$ cat config.mk
export PLATFORM = asap7
export DESIGN_NAME = lsu_mem_access
export DESIGN_NICKNAME = d
export VERILOG_FILES = /design/src/rtl/lsu_mem_access_pkg.sv /design/src/rtl/lsu_mem_access_align.sv /design/src/rtl/lsu_mem_access.sv
export SDC_FILE = /design/constraint.sdc
export NUM_CORES = 1
export LEC_CHECK = 0
export BUFFER_PORTS_ARGS = -buffer_cell BUFx2_ASAP7_75t_R
export CAP_MARGIN = 20
export CORE_ASPECT_RATIO = 0.8
export CORE_MARGIN = 2.5
export CORE_UTILIZATION = 40
export CORNER = BC
export DETAILED_ROUTE_END_ITERATION = 6
export MAX_ROUTING_LAYER = M5
export PLACE_DENSITY = 0.67
export SLEW_MARGIN = 0
export SYNTH_ARGS = -nofsm -noshare
export SYNTH_HDL_FRONTEND = slang
export SYNTH_HIERARCHICAL = 1
export SYNTH_MINIMUM_KEEP_SIZE = 0
export SYNTH_SLANG_ARGS = --single-unit
$ cat constraint.sdc
# times in ps, capacitances in fF
create_clock -name clk_i -period 290 [get_ports clk_i]
set_clock_uncertainty 15 [all_clocks]
set_input_delay 58 -clock clk_i [delete_from_list [all_inputs] [get_ports clk_i]]
set_output_delay 58 -clock clk_i [all_outputs]
set_load 1 [all_outputs]
$ cat src/rtl/lsu_mem_access_pkg.sv
// lsu_mem_access_pkg: shared access-size codes, LSU state encoding and decoder opcodes
package lsu_mem_access_pkg;
    localparam logic [2:0] F3_B  = 3'b000;
    localparam logic [2:0] F3_H  = 3'b001;
    localparam logic [2:0] F3_W  = 3'b010;
    localparam logic [2:0] F3_BU = 3'b100;
    localparam logic [2:0] F3_HU = 3'b101;
    localparam logic [6:0] OP_LOAD  = 7'b0000011;
    localparam logic [6:0] OP_STORE = 7'b0100011;
    typedef enum logic [1:0] {
        IDLE = 2'd0,
        BUSY = 2'd1,
        DONE = 2'd2
    } state_t;
endpackage

$ cat src/rtl/lsu_mem_access_align.sv
// lsu_mem_access_align: byte enables, store lane replication, load extension and misalign detection
module lsu_mem_access_align
    import lsu_mem_access_pkg::*;
#(
    parameter int XLEN = 32
) (
    input  logic [2:0]      funct3,
    input  logic [1:0]      off,
    input  logic [XLEN-1:0] wdata,
    input  logic [XLEN-1:0] rdata,
    output logic [3:0]      be,
    output logic [XLEN-1:0] wlanes,
    output logic [XLEN-1:0] rext,
    output logic            mis
);
    logic       is_b, is_h, uns;
    logic [7:0] b;
    logic [15:0] h;
    // Unsupported size codes fall through to word behaviour
    always_comb begin
        is_b   = funct3 == F3_B || funct3 == F3_BU;
        is_h   = funct3 == F3_H || funct3 == F3_HU;
        uns    = funct3 == F3_BU || funct3 == F3_HU;
        b      = rdata[{off, 3'b000} +: 8];
        h      = rdata[{off[1], 4'b0000} +: 16];
        be     = is_b ? 4'b0001 << off : is_h ? 4'b0011 << off : 4'b1111;
        wlanes = is_b ? {4{wdata[7:0]}} : is_h ? {2{wdata[15:0]}} : wdata;
        rext   = is_b ? {{(XLEN-8){b[7] & ~uns}}, b} :
                 is_h ? {{(XLEN-16){h[15] & ~uns}}, h} : rdata;
        mis    = is_b ? 1'b0 : is_h ? off[0] : off != 2'b00;
    end
endmodule

$ cat src/rtl/lsu_mem_access.sv
// lsu_mem_access: single-outstanding load/store unit with pipeline stall and bus timeout
module lsu_mem_access
    import lsu_mem_access_pkg::*;
#(
    parameter int XLEN    = 32,
    parameter int TIMEOUT = 255
) (
    input  logic            clk_i,
    input  logic            rst_i,
    input  logic            mem_read_i,
    input  logic            mem_write_i,
    input  logic [2:0]      funct3_i,
    input  logic [XLEN-1:0] addr_i,
    input  logic [XLEN-1:0] wdata_i,
    output logic            stall_o,
    output logic [XLEN-1:0] rdata_o,
    output logic            done_o,
    output logic            misalign_o,
    output logic            bus_err_o,
    output logic            mem_req_o,
    output logic            mem_we_o,
    output logic [XLEN-1:0] mem_addr_o,
    output logic [3:0]      mem_be_o,
    output logic [XLEN-1:0] mem_wdata_o,
    input  logic [XLEN-1:0] mem_rdata_i,
    input  logic            mem_ack_i
);
    localparam int CW = TIMEOUT > 1 ? $clog2(TIMEOUT) : 1;
    state_t          state;
    logic [CW-1:0]   cnt;
    logic [2:0]      f3_q, f3_sel;
    logic [1:0]      off_q, off_sel;
    logic            req, mis, tmo;
    logic [3:0]      be;
    logic [XLEN-1:0] wl, rx;
    // In IDLE the aligner sees the incoming request; afterwards the captured one
    always_comb begin
        req       = mem_read_i | mem_write_i;
        f3_sel    = state == IDLE ? funct3_i : f3_q;
        off_sel   = state == IDLE ? addr_i[1:0] : off_q;
        tmo       = TIMEOUT > 0 && cnt == CW'(TIMEOUT - 1);
        stall_o   = state == BUSY || (state == IDLE && req && !mis);
        mem_req_o = state == BUSY;
    end
    lsu_mem_access_align #(.XLEN(XLEN)) u_align (
        .funct3(f3_sel),
        .off   (off_sel),
        .wdata (wdata_i),
        .rdata (mem_rdata_i),
        .be    (be),
        .wlanes(wl),
        .rext  (rx),
        .mis   (mis)
    );
    // Access FSM, timeout counter and registered bus/result outputs
    always_ff @(posedge clk_i) begin
        if (rst_i) begin
            state       <= IDLE;
            cnt         <= '0;
            f3_q        <= '0;
            off_q       <= '0;
            mem_we_o    <= 1'b0;
            mem_addr_o  <= '0;
            mem_be_o    <= '0;
            mem_wdata_o <= '0;
            rdata_o     <= '0;
            done_o      <= 1'b0;
            misalign_o  <= 1'b0;
            bus_err_o   <= 1'b0;
        end else begin
            done_o     <= 1'b0;
            misalign_o <= 1'b0;
            bus_err_o  <= 1'b0;
            case (state)
                IDLE: begin
                    if (req && mis) begin
                        misalign_o <= 1'b1;
                    end else if (req) begin
                        state       <= BUSY;
                        cnt         <= '0;
                        mem_we_o    <= mem_write_i;
                        mem_addr_o  <= {addr_i[XLEN-1:2], 2'b00};
                        mem_be_o    <= be;
                        mem_wdata_o <= wl;
                        f3_q        <= funct3_i;
                        off_q       <= addr_i[1:0];
                    end
                end
                BUSY: begin
                    if (mem_ack_i) begin
                        state  <= DONE;
                        done_o <= 1'b1;
                        if (!mem_we_o) rdata_o <= rx;
                    end else if (tmo) begin
                        state     <= DONE;
                        done_o    <= 1'b1;
                        bus_err_o <= 1'b1;
                        rdata_o   <= '0;
                    end else begin
                        cnt <= cnt + CW'(cnt != '1);
                    end
                end
                default: state <= IDLE;
            endcase
        end
    end
endmodule

# == Word-level counts from Yosys, hierarchy flattened ==
# Index checks and enable logic that the tools add are counted.
# classes
addsub,1
eq_ne,12
n_shift,4
mux,26
bitwise_logic,7
n_reduce_logical,20
# op_table
operator,count
32-bit 2-to-1 mux,7
8-bit 2-to-1 mux,4
32-bit by 6-bit indexed part select with 16-bit output,1
32-bit by 6-bit indexed part select with 8-bit output,1
8-bit case mux with 2 select lines,1
2-bit 2-to-1 mux,5
2-bit inequality test (second input constant),5
3-bit AND reduction,3
8-bit by 1-bit adder with 8-bit output,1
8-bit == test (second input constant),1
4-bit 2-to-1 mux,2
8-bit inequality test (second input constant),1
3-bit == test (second input constant),2
2-bit nonzero test,3
1-bit 2-to-1 mux,5
5-bit AND reduction,1
1-bit logical OR,4
1-bit inverter,4
2-bit case mux with 2 select lines,1
2-bit OR reduction,2
1-bit by 2-bit << shifter with 4-bit output (first input constant),1
2-bit by 2-bit << shifter with 4-bit output (first input constant),1
3-bit by 1-bit == test with 1-bit output (second input constant),1
1-bit logical AND,3
other kinds (9),10
# word_totals
reg_bits,117
inputBits,104
output_inout_bits,106
wordCells,82

# == Logic depth before layout (Yosys ltp) ==
# Gate-level depths: netlist of run 1.
# depth
depth_word,10
ltp_mapped,13

# == Cells and area by module ==
# The synthesis of run 1 kept the hierarchy.
# modules_own_cells
mod,n_inst,cells_per_inst,area_each_um2,seq_area_each_um2
lsu_mem_access,1,589,75.087,34.117
lsu_mem_access_align,1,254,26.011,0.000

# == Worst setup path before layout of run 1 ==
# No wires, ideal clock.
# synth_path
path_kind,flip-flop to output port
start,register state[1]
end,output stall_o
t_arrival_ps,254.4
path_slack_ps,-37.4
path_stages_with_launch,11
n_path_buf,4
cell_sequence,DFFHQNx1 > BUFx6f > NAND2x1 > OA21x2 > BUFx3 > BUFx2 > OA21x2 > INVx1 > NAND2x2 > BUFx2 > NAND2x1
# synth_via
word_cells_on_any_way,17
classes_between,eq/ne (4); mux (4); reduce/logical (9)
# synth_lines
element,line,rtl
from (decl),lsu_mem_access.sv:29,state_t state;
from (signal assigned),lsu_mem_access.sv:58,state <= IDLE;
from (signal assigned),lsu_mem_access.sv:79,state <= BUSY;
from (signal assigned),lsu_mem_access.sv:91,state <= DONE;
2-bit logical NOT,lsu_mem_access.sv:40,off_sel = state == IDLE ? addr_i[1:0] : off_q;
2-bit 2-to-1 mux,lsu_mem_access.sv:40,
net off_sel[1],lsu_mem_access.sv:32,"logic [1:0] off_q, off_sel;"
2-bit nonzero test,lsu_mem_access_align.sv:30,mis = is_b ? 1'b0 : is_h ? off[0] : off != 2'b00;
1-bit 2-to-1 mux (2 in a row),lsu_mem_access_align.sv:30,
net mis,lsu_mem_access.sv:33,"logic req, mis, tmo;"
1-bit logical NOT,lsu_mem_access.sv:42,stall_o = state == BUSY || (state == IDLE && req && !mis);
1-bit logical AND,lsu_mem_access.sv:42,
1-bit logical OR,lsu_mem_access.sv:42,
to (decl),lsu_mem_access.sv:15,"output logic stall_o,"
# The timed path passes the listed nets, and every way through them passes these cells.

# == Final worst setup path of run 1 ==
# layout_path
start,register state[0]
end,output stall_o
# layout_via
word_cells_on_any_way,17
classes_between,eq/ne (4); mux (4); reduce/logical (9)
# layout_lines
element,line
2-bit logical NOT *,lsu_mem_access.sv:40
2-bit 2-to-1 mux *,lsu_mem_access.sv:40
net off_sel[0],lsu_mem_access.sv:32
2-bit nonzero test,lsu_mem_access_align.sv:30
1-bit 2-to-1 mux * (2 in a row),lsu_mem_access_align.sv:30
net mis,lsu_mem_access.sv:33
1-bit logical NOT *,lsu_mem_access.sv:42
1-bit logical AND *,lsu_mem_access.sv:42
1-bit logical OR *,lsu_mem_access.sv:42
# Mark *: on every way through the listed nets, which the timed path passes. The rest lies on a longest branch.

==> metrics.md, run 1 <==
| Metric | Value |
|---|---|
| Boundary pin count | 210 |
| Crit path arrival time | 229 ps |
| Leak pwr | 78.7 nW |
| CP Capture Type | output port |
| Final worst setup slack | -12.1 ps |
| Post-Place Setup Slack | around 1.7 ps |
| PortBufs | 207 |
| DR top layer | M5 |
| Final core utilization | 51.1% |
| GRT overflow | 0 |
| Final min period | slightly above 300 ps |
| Clock transition at the registers of the reported paths | 11 ps |
| Rel. slew slack | 70.3% |
| Synth top cells by count | INVx1 (132), AO21x1 (128), DFFHQNx1 (117), OA211x2 (90), BUFx2 (70) |
| Final hold vios | 0 |
| CTS Buffer Depth | 2 |
| Post-synthesis sequential area ratio | 33.7% |
| DP HPWL | 2180 um |
| Area share of the largest cell type after synthesis | between 30 and 40% |
| DRT Pass-1 Iters | 3 |
| DR vias/cell | a little over 7 |
| FMAX | roughly 3300 MHz |
| Layout area overhead | 23.2% |
| Setup crit start kind | register |
| Num CTS Buffers | 17 |
| Setup Crit Path Kind | reg -> out |
| GPL Wtd Cong | 0.613 |
| Root buffer cell | BUFx4 |
| WL M4 | 345 um |
| Die width | ~23 um |
| Min-Delay Path Class | in -> reg |
| Vias in the first global route | 7531 |
| Routed Antenna Nets | 0 |
| Vias | 8374 |
| Top cells by area, synth | DFFHQNx1 (34%), AO21x1 (11%), OA211x2 (10%), INVx1 (5.7%), OA21x2 (5.6%) |
| # placed instances | 1097 |
| Share of cells above drive strength 1 | 48.7% |
| Synth Instances | 843 |
| Initial Util | between 40 and 50% |
| Least-Margin Pin Slew | approximately 95 ps |
| RSZ-0062 raised after global routing | yes |
| Synth async-reset ratio | 0% |
| CP max FO | 4 |
| Req. time, crit path | 217 ps |
| Yosys cell types | 35 |
| Die Area | 438 um^2 |
| Setup Viol. Count Final | 1 |
| Die Ht | between 15 and 20 um |
| Yosys top cell by area | DFFHQNx1 |
| Dpl cell area | 115 um^2 |
| Core ar. | 244 um^2 |
| Post-route insts no fill | 1176 |
| DRC viols | 0 |
| Final wirelength | 2900 um |
| Max-slew violations | 0 |
| Count leader, synth | INVx1 |
| CTS Sinks | 117 |
| Pwr Density | around 36000 mW/mm^2 |
| Hold Slack | 3.76 ps |
| Iter 0 DRT Violations | 183 |
| Ys Warns | 33 |
| Pin count of the biggest net entering global routing | 55 |
| Overall Power | 4.47 mW |
| FILL cells | 1245 |
| Diode count | 0 |
| Tcrit/Tclk final | 104% |
| Setup TNS | -12.1 ps |
| Top FF cell, synth | DFFHQNx1 |
| Clock Latency Late Sink | 61 ps |
| Average wire per standard cell | 2.46 um |
| DRT M2 WL | approximately 1100 um |
| First-pass GRT wire length | 4290 um |
| Status | complete, but fails checks |
| Yosys reg bits | 117 |
| Cell area after layout | between 100 and 150 um^2 |
| Max Cap Viol | 0 |
| Fin nets | 1166 |
| Peak supply drop | 0.0102 V |
| Synthesized area | 101 um^2 |
| Tot GR Track Use | 10.2% |
| Mapped Avg Cell Area | 0.120 um^2 |
| Site Rows | 51 |
| H-tree depth | 4 |
| M3 Wirelength | 1200 um |
| CTS tree | done |
| Failing checks | setup timing |
sequential cells by signal, indices dropped and copies added (netlist names), 2 cells and up:
signal and flops:
state 2, mem_wdata_o 32, mem_be_o 4, f3_q 3, mem_addr_o 30, cnt 8
off_q 2, rdata_o 32
per-layer routing:
metal / global-route usage, % / up-vias
M1: - / 3318
M2: 16.8 / 4378
M3: 13.4 / 519
M4: 4.51 / 159
M5: 4.14 / 0
M6: - / 0
M7: - / -
area by class of cell:
| class | count | area [um^2] | share of cell area [%] |
|---|---|---|---|
| multi-input cells | 508 | 53.8 | 43.2 |
| flip-flops and latches | 117 | 34.1 | 27.4 |
| repair buffers | 283 | 21.6 | 17.3 |
| clock buffers | 29 | 5.98 | 4.80 |
| inverters | 133 | 5.88 | 4.72 |
| well taps | 102 | 2.97 | 2.39 |
| clock inverters | 2 | 0.175 | 0.140 |
| tie cells | 2 | 0.0875 | 0.0702 |
final timing paths:
| kind | startpoint | to | slack (ps) | cells after the start |
|---|---|---|---|---|
| setup / recovery | state[0]$_SDFFE_PP0P_ | stall_o | -12 | 8 |
| hold / removal | mem_write_i | mem_we_o$_SDFFE_PP0P_ | 4 | 2 |
| setup reg to reg | state[1]$_SDFFE_PP0P_ | rdata_o[28]$_SDFFE_PP0P_ | 10 | 11 |
| hold reg to reg | cnt[0]$_SDFFE_PP0P_ | cnt[2]$_SDFFE_PP0P_ | 36 | 2 |
kinds of logic (layout without fill, tap and decap cells):
family / Yosys count / count (layout) / share of synthesized area (%)
AOI/OAI and AO/OA: 323 / 323 / 33.6
and+or+nand+nor: 184 / 185 / 19.4
DFF: 117 / 117 / 33.7
other: 1 / 2 / 0.0433
buffers and inverters: 218 / 447 / 13.2
power breakdown:
group	switching, mW	total, mW	internal [mW]
Sequential	0.0795	1.14	1.06
Combinational	1.22	2.48	1.26
Clock	0.264	0.844	0.580
cells in the final DEF, fill, tap and decap left out, types with 3 or more instances in the layout:
| master | n |
|---|---|
| BUFx6f | 6 |
| AOI21x1 | 5 |
| OA211x2 | 90 |
| AO22x1 | 32 |
| AND3x1 | 40 |
| BUFx3 | 35 |
| NOR2x1 | 3 |
| OR3x1 | 7 |
| BUFx10 | 16 |
| DFFHQNx1 | 116 |
| NAND2x1 | 47 |
| OAI21x1 | 8 |
| INVx1 | 130 |
| OR4x1 | 3 |
| BUFx2 | 245 |
| OA21x2 | 55 |
| NAND3x1 | 6 |
| AO21x1 | 128 |
| AND2x2 | 37 |
| NAND3x2 | 12 |
| BUFx12 | 6 |
| AND4x1 | 19 |
worst max-delay path: stages (launching register included):
cell and delay (ps):
DFFHQNx2 49, NAND2x1 22, OA21x2 24, AO21x1 14, OA21x2 19, INVx3 7, NAND2x2 10, NAND2x1 7
BUFx3 14
what timing repair did:
action / 4_1_cts / 5_1_grt
hold endpoints to repair: 33 / 5
endpoints found under the setup margin: 1 / 3
pin swaps: 6 / 3
cloned: 1 / 0
hold buffers: 31 / 5
gates resized for setup: 4 / 2
setup buffers: 11 / 0
Note: power is estimated with default switching activity, not from simulation.
==> run 2: changes to the inputs <==
--- a/config.mk
+++ b/config.mk
@@ -13,7 +13,7 @@
 export CORNER = BC
 export DETAILED_ROUTE_END_ITERATION = 6
 export MAX_ROUTING_LAYER = M5
-export PLACE_DENSITY = 0.67
+export PLACE_DENSITY = 0.71
 export SLEW_MARGIN = 0
 export SYNTH_ARGS = -nofsm -noshare
 export SYNTH_HDL_FRONTEND = slang
==> run 2 against run 1 <==
The flow still finishes with violations (setup timing); critical path depth is 1 higher; clock-buffer cell count is 6 lower; worst hold slack hardly changed; power is 0.37% lower; combinational power hardly changed; sequential power hardly changed; final cell count hardly changed; die area stayed put; highest routed layer unchanged.
==> metrics.md, run 2 (same netlist as run 1, synthesis figures left out) <==
| Metric | Value |
|---|---|
| Hold Slack | 3.79 ps |
| Failing checks | setup timing |
| Final wirelength | between 2000 and 3000 um |
| CTS tree | done |
| Final worst setup slack | -9.89 ps |
| Most common cell after layout, fill and taps aside | BUFx2 |
| Diode count | 0 |
| Layout area overhead | 23.6% |
| CTS Buffer Depth | 2 |
| Die width | 22.8 um |
| Crit path arrival time | 227 ps |
| Tcrit/Tclk final | 103% |
| Pin count of the biggest net entering global routing | 61 |
| FILL cells | 1296 |
| Average wire per standard cell | 2.54 um |
| Status | complete, but fails checks |
| DR vias/cell | 7.18 |
| CP Capture Type | output port |
| DRT Pass-1 Iters | 4 |
| First-pass GRT wire length | roughly 4400 um |
| Setup Viol. Count Final | 1 |
| Rel. slew slack | about two thirds |
| Vias in the first global route | approximately 7600 |
| Boundary pin count | 210 |
| DRC viols | 0 |
| Share of cells above drive strength 1 | 48.8% |
| Root buffer cell | BUFx4 |
| Largest regs | mem_wdata_o x32, rdata_o x32, mem_addr_o x30 |
| CTS Sinks | 117 |
| Final hold vios | 0 |
| Setup crit start kind | register |
| Most frequent cells in the layout | BUFx2 (240), INVx1 (130), AO21x1 (128), DFFHQNx1 (115), OA211x2 (90) |
| DP HPWL | between 2000 and 2500 um |
| Clock transition at the registers of the reported paths | 12 ps |
| RSZ-0062 raised after global routing | yes |
| Core ar. | 244 um^2 |
| Dpl cell area | ~120 um^2 |
| Routed Antenna Nets | 0 |
| Post-Place Setup Slack | around 13 ps |
| PortBufs | 207 |
| Req. time, crit path | 217 ps |
| FMAX | 3330 MHz |
| Tot GR Track Use | 10.4% |
| GPL Wtd Cong | just over 0.6 |
| Fin nets | 1166 |
| Cell area after layout | 125 um^2 |
| Site Rows | around 50 |
| Least-Margin Pin Slew | 111 ps |
| CP max FO | 5 |
| Pwr Density | 35600 mW/mm^2 |
| Final min period | 300 ps |
| Leak pwr | 79.1 nW |
| Vias | 8445 |
| GRT overflow | 0 |
| Initial Util | 41.5% |
| Final core utilization | 51.2% |
| Max Cap Viol | 0 |
| Peak supply drop | 0.00972 V |
| Clock Latency Late Sink | 61 ps |
| Setup Crit Path Kind | reg -> out |
| Iter 0 DRT Violations | 241 |
| Die Ht | 19.2 um |
| Min-Delay Path Class | in -> reg |
| H-tree depth | 4 |
| Die Area | approximately 440 um^2 |
| Num CTS Buffers | 17 |
| Max-slew violations | 0 |
[run 2: cell types whose count changed in the layout (fill, tap and decap cells not counted), moves of 2 or more]
cell / change
BUFx6f: +4
BUFx3: -2
INVx3: +2
CKINVDCx5p33: +2
INVx5: +3
BUFx12: -4
BUFx2: -5
[run 2: metrics by stage]
stage / power [mW] / TNS (ps) / cells
after floorplan: 3.17 / 0 / 844
final: 4.45 / -9.89 / 1177
after global routing: 4.61 / -20.1 / 1177
after CTS: 4.46 / -14.9 / 1171
after detailed placement: 3.60 / 0 / 1100
after global placement: 3.59 / 0 / 1100
[run 2: where the power goes]
part,switching (mW),internal [mW]
clock,0.304,0.502
combinational,1.24,1.27
sequential,0.0794,1.06
[run 2: path summary, 6_finish.rpt]
| check | from | endpoint | slack, ps | cells past startpoint |
|---|---|---|---|---|
| worst max-delay path | state[1]$_SDFFE_PP0P_ | stall_o | -10 | 9 |
| worst max register to register | state[0]$_SDFFE_PP0P_ | rdata_o[24]$_SDFFE_PP0P_ | 6 | 12 |
| worst min-delay path | addr_i[0] | off_q[0]$_SDFFE_PP0P_ | 4 | 2 |
| worst min register to register | cnt[7]$_SDFFE_PP0P_ | cnt[7]$_SDFFE_PP0P_ | 36 | 2 |
[run 2: final cells by class]
class / instances / area (um^2) / area share (%)
clock buffer: 23 / 4.94 / 3.95
clock inverter: 9 / 1.31 / 1.05
inverter: 133 / 5.89 / 4.71
multi-input combinational: 508 / 53.8 / 43.0
sequential: 117 / 34.1 / 27.3
tap: 102 / 2.97 / 2.38
tie: 2 / 0.0875 / 0.0700
timing repair buffer: 283 / 21.8 / 17.5
[run 2: critical path, cell delays in order, from the launching register on]
cell and delay (ps):
DFFHQNx2 48, NAND2x2 15, NAND2x1 10, OA21x2 19, AO21x1 13, OA21x2 19
INVx3 7, NAND2x2 11, NAND2x1 7, BUFx3 14
[run 2: timing repair]
action | in CTS | in global routing
hold buffers | 29 | 5
resized for setup | 2 | 9
setup buffers | 9 | 0
pin swaps | 5 | 1
endpoints found under the hold margin | 31 | 5
cloned | 1 | 1
endpoints found under the setup margin | 1 | 14
[run 2: layer usage]
metal / GRT usage (%) / routed length (um) / vias up
M1: - / - / 3319
M2: 17.5 / 1130 / 4421
M3: 14.2 / 1270 / 556
M4: 4.45 / 382 / 149
M5: 3.10 / 208 / 0
M6: - / 0 / 0
M7: - / 0 / -
==> run 3: changes to the inputs <==
--- a/config.mk
+++ b/config.mk
@@ -5,15 +5,16 @@
 export SDC_FILE = /design/constraint.sdc
 export NUM_CORES = 1
 export LEC_CHECK = 0
-export BUFFER_PORTS_ARGS = -buffer_cell BUFx2_ASAP7_75t_R
 export CAP_MARGIN = 20
 export CORE_ASPECT_RATIO = 0.8
 export CORE_MARGIN = 2.5
 export CORE_UTILIZATION = 40
 export CORNER = BC
+export CTS_BUF_LIST = BUFx4_ASAP7_75t_R
 export DETAILED_ROUTE_END_ITERATION = 6
+export DONT_BUFFER_PORTS = 1
 export MAX_ROUTING_LAYER = M5
-export PLACE_DENSITY = 0.71
+export PLACE_DENSITY = 0.63
 export SLEW_MARGIN = 0
 export SYNTH_ARGS = -nofsm -noshare
 export SYNTH_HDL_FRONTEND = slang
==> run 3 against run 2 <==
Setup slack improved by 13 ps; largest cell class unchanged; power is 15% lower; core utilization decreased by 7.4 points; flip-flop and latch count unchanged; highest routed layer unchanged; sequential power about the same; global-route usage is 0.17 points lower; routed wire length fell by 1.8%; the flow now finishes without violations.
==> metrics.md, run 3 (same netlist as run 1, synthesis figures left out) <==
| Metric | Value |
|---|---|
| Status | finished clean |
| Setup Crit Path Kind | reg -> reg |
| Pwr Density | 35200 mW/mm^2 |
| Hold Slack | 5.85 ps |
| R2R Path End | rdata_o[19]$_SDFFE_PP0P_ |
| Most frequent cells in the layout | INVx1 (130), AO21x1 (128), DFFHQNx1 (115), OA211x2 (90), OA21x2 (55) |
| CTS tree | done |
| Setup Viol. Count Final | 0 |
| Hold-critical path endpoint | mem_addr_o[28]$_SDFFE_PP0P_ |
| Setup crit start kind | register |
| Most common cell after layout, fill and taps aside | INVx1 |
| Setup TNS | 0 ps |
| CTS Sinks | 117 |
| Vias | roughly 7600 |
| Average wire per standard cell | approximately 3.0 um |
| CTS Buffer Depth | 2 |
| Initial Util | 41.5% |
| Clock transition at the registers of the reported paths | 16 ps |
| CP Capture Type | register |
| Least-Margin Pin Slew | 104 ps |
| Tot GR Track Use | 10.2% |
| Core ar. | 244 um^2 |
| Final min period | 287 ps |
| Die Area | 438 um^2 |
| Overall Power | between 3 and 4 mW |
| Largest regs | mem_wdata_o x32, rdata_o x32, mem_addr_o x30 |
| Die Ht | 19.2 um |
| Reg2Reg Depth | 11 |
| FMAX | 3490 MHz |
| Power Internal | 2.29 mW |
| Pin count of the biggest net entering global routing | 69 |
| FF-to-FF setup slack | 3 ps |
| Vias in the first global route | 6558 |
| Root buffer cell | BUFx4 |
| Post-route insts no fill | 975 |
| Share of cells above drive strength 1 | 37.1% |
| Site Rows | 51 |
| Final worst setup slack | ~3.2 ps |
| Clock share of power | about a tenth |
| Final core utilization | a little over two fifths |
| RSZ-0062 raised after global routing | yes |
| Final wirelength | 2930 um |
| HP Start | addr_i[28] |
| PortBufs | 0 |
| Rel. slew slack | about two thirds |
| Dpl cell area | 99.8 um^2 |
| Iter 0 DRT Violations | 231 |
| DRC viols | 0 |
| DRT Pass-1 Iters | 4 |
| Switching part of the total power | 39.3% |
| Post-Place Setup Slack | between 10 and 15 ps |
| Final hold vios | 0 |
| Req. time, crit path | 320 ps |
| Leak pwr | around 66 nW |
| GPL Wtd Cong | 0.596 |
| Cell area after layout | roughly 110 um^2 |
| Boundary pin count | 210 |
| Peak supply drop | approximately 0.0085 V |
| Die width | 22.8 um |
| Max Cap Viol | 0 |
| CP max FO | 16 |
| Flop pwr share | between 30% and 40% |
| Min-Delay Path Class | in -> reg |
| Max-slew violations | 0 |
| Tcrit/Tclk final | 98.9% |
| Comb pwr share | 59.1% |
| Crit path arrival time | 317 ps |
| # placed instances | roughly 890 |
| GRT overflow | 0 |
| Net Switching | between 1 and 1.5 mW |
| Layout area overhead | 5.81% |
| Num CTS Buffers | 17 |
| Reg2reg start | state[1]$_SDFFE_PP0P_ |
| H-tree depth | 4 |
| Clock Latency Late Sink | 56 ps |
| Hold depth | 2 |
| Fin nets | around 970 |
| Diode count | 0 |
| DR vias/cell | 7.81 |
| Routed Antenna Nets | 0 |
| DP HPWL | about 2200 um |
| First-pass GRT wire length | 4180 um |
## run 3: cell count changes in the layout (fill, tap and decap cells not counted), sizes merged
cell,change
BUF,-205
INV,+5
CKINVDC,-2
## run 3: power groups by stage
stage,clock network [mW],logic [mW],registers [mW]
floorplan,0,2.02,1.16
global placement,0,2.17,1.16
detailed placement,0,2.17,1.16
CTS,0.410,2.24,1.14
global route,0.430,2.35,1.15
finish,0.405,2.23,1.14
## run 3: timing repair
item / in CTS / in global routing
resized for setup: 2 / 3
pin swaps: 7 / 1
gates cloned: 1 / 0
hold buffers: 48 / 0
setup buffers: 9 / 0
endpoints found under the hold margin: 50 / 0
endpoints found under the setup margin: 1 / 29
## run 3: worst max-delay path by stage
| stage | from | endpoint | slack [ps] | cells after the start |
|---|---|---|---|---|
| 6_report | state[1]$_SDFFE_PP0P_ | rdata_o[19]$_SDFFE_PP0P_ | 3 | 11 |
| 5_1_grt | state[1]$_SDFFE_PP0P_ | rdata_o[19]$_SDFFE_PP0P_ | -6 | 11 |
| 4_1_cts | state[1]$_SDFFE_PP0P_ | stall_o | -0.6 | 8 |
| 3_5_place_dp | state[1]$_SDFFE_PP0P_ | rdata_o[10]$_SDFFE_PP0P_ | 13 | 9 |
| 3_3_place_gp | state[1]$_SDFFE_PP0P_ | rdata_o[3]$_SDFFE_PP0P_ | 14 | 9 |
| 2_1_floorplan | state[1]$_SDFFE_PP0P_ | stall_o | 0.4 | 12 |
## run 3: critical path: stages (launching register included)
cell and delay [ps]:
DFFHQNx2 51, NAND2x1 23, NAND2x1 9, OA21x2 15, BUFx3 19, INVx2 15, AOI21x1 12, OR4x1 34
BUFx24 26, NAND3x1 18, AO22x1 19, OA21x2 15
## run 3: layout make-up
class	count	area, um^2
fill	1181	137
multi-input combinational	508	53.9
sequential	117	34.1
timing repair buffer	83	7.38
inverter	133	5.88
tap	102	2.97
clock buffer	18	1.84
clock inverter	12	0.816
tie	2	0.0875
## run 3: routing by layer
layer  wire length [um]  share of wire, %  GRT usage, %
M7                    0                 0             -
M6                    0                 0             -
M5                  294                10          4.20
M4                  430                15          5.23
M3                 1110                38          12.6
M2                 1090                37          17.1
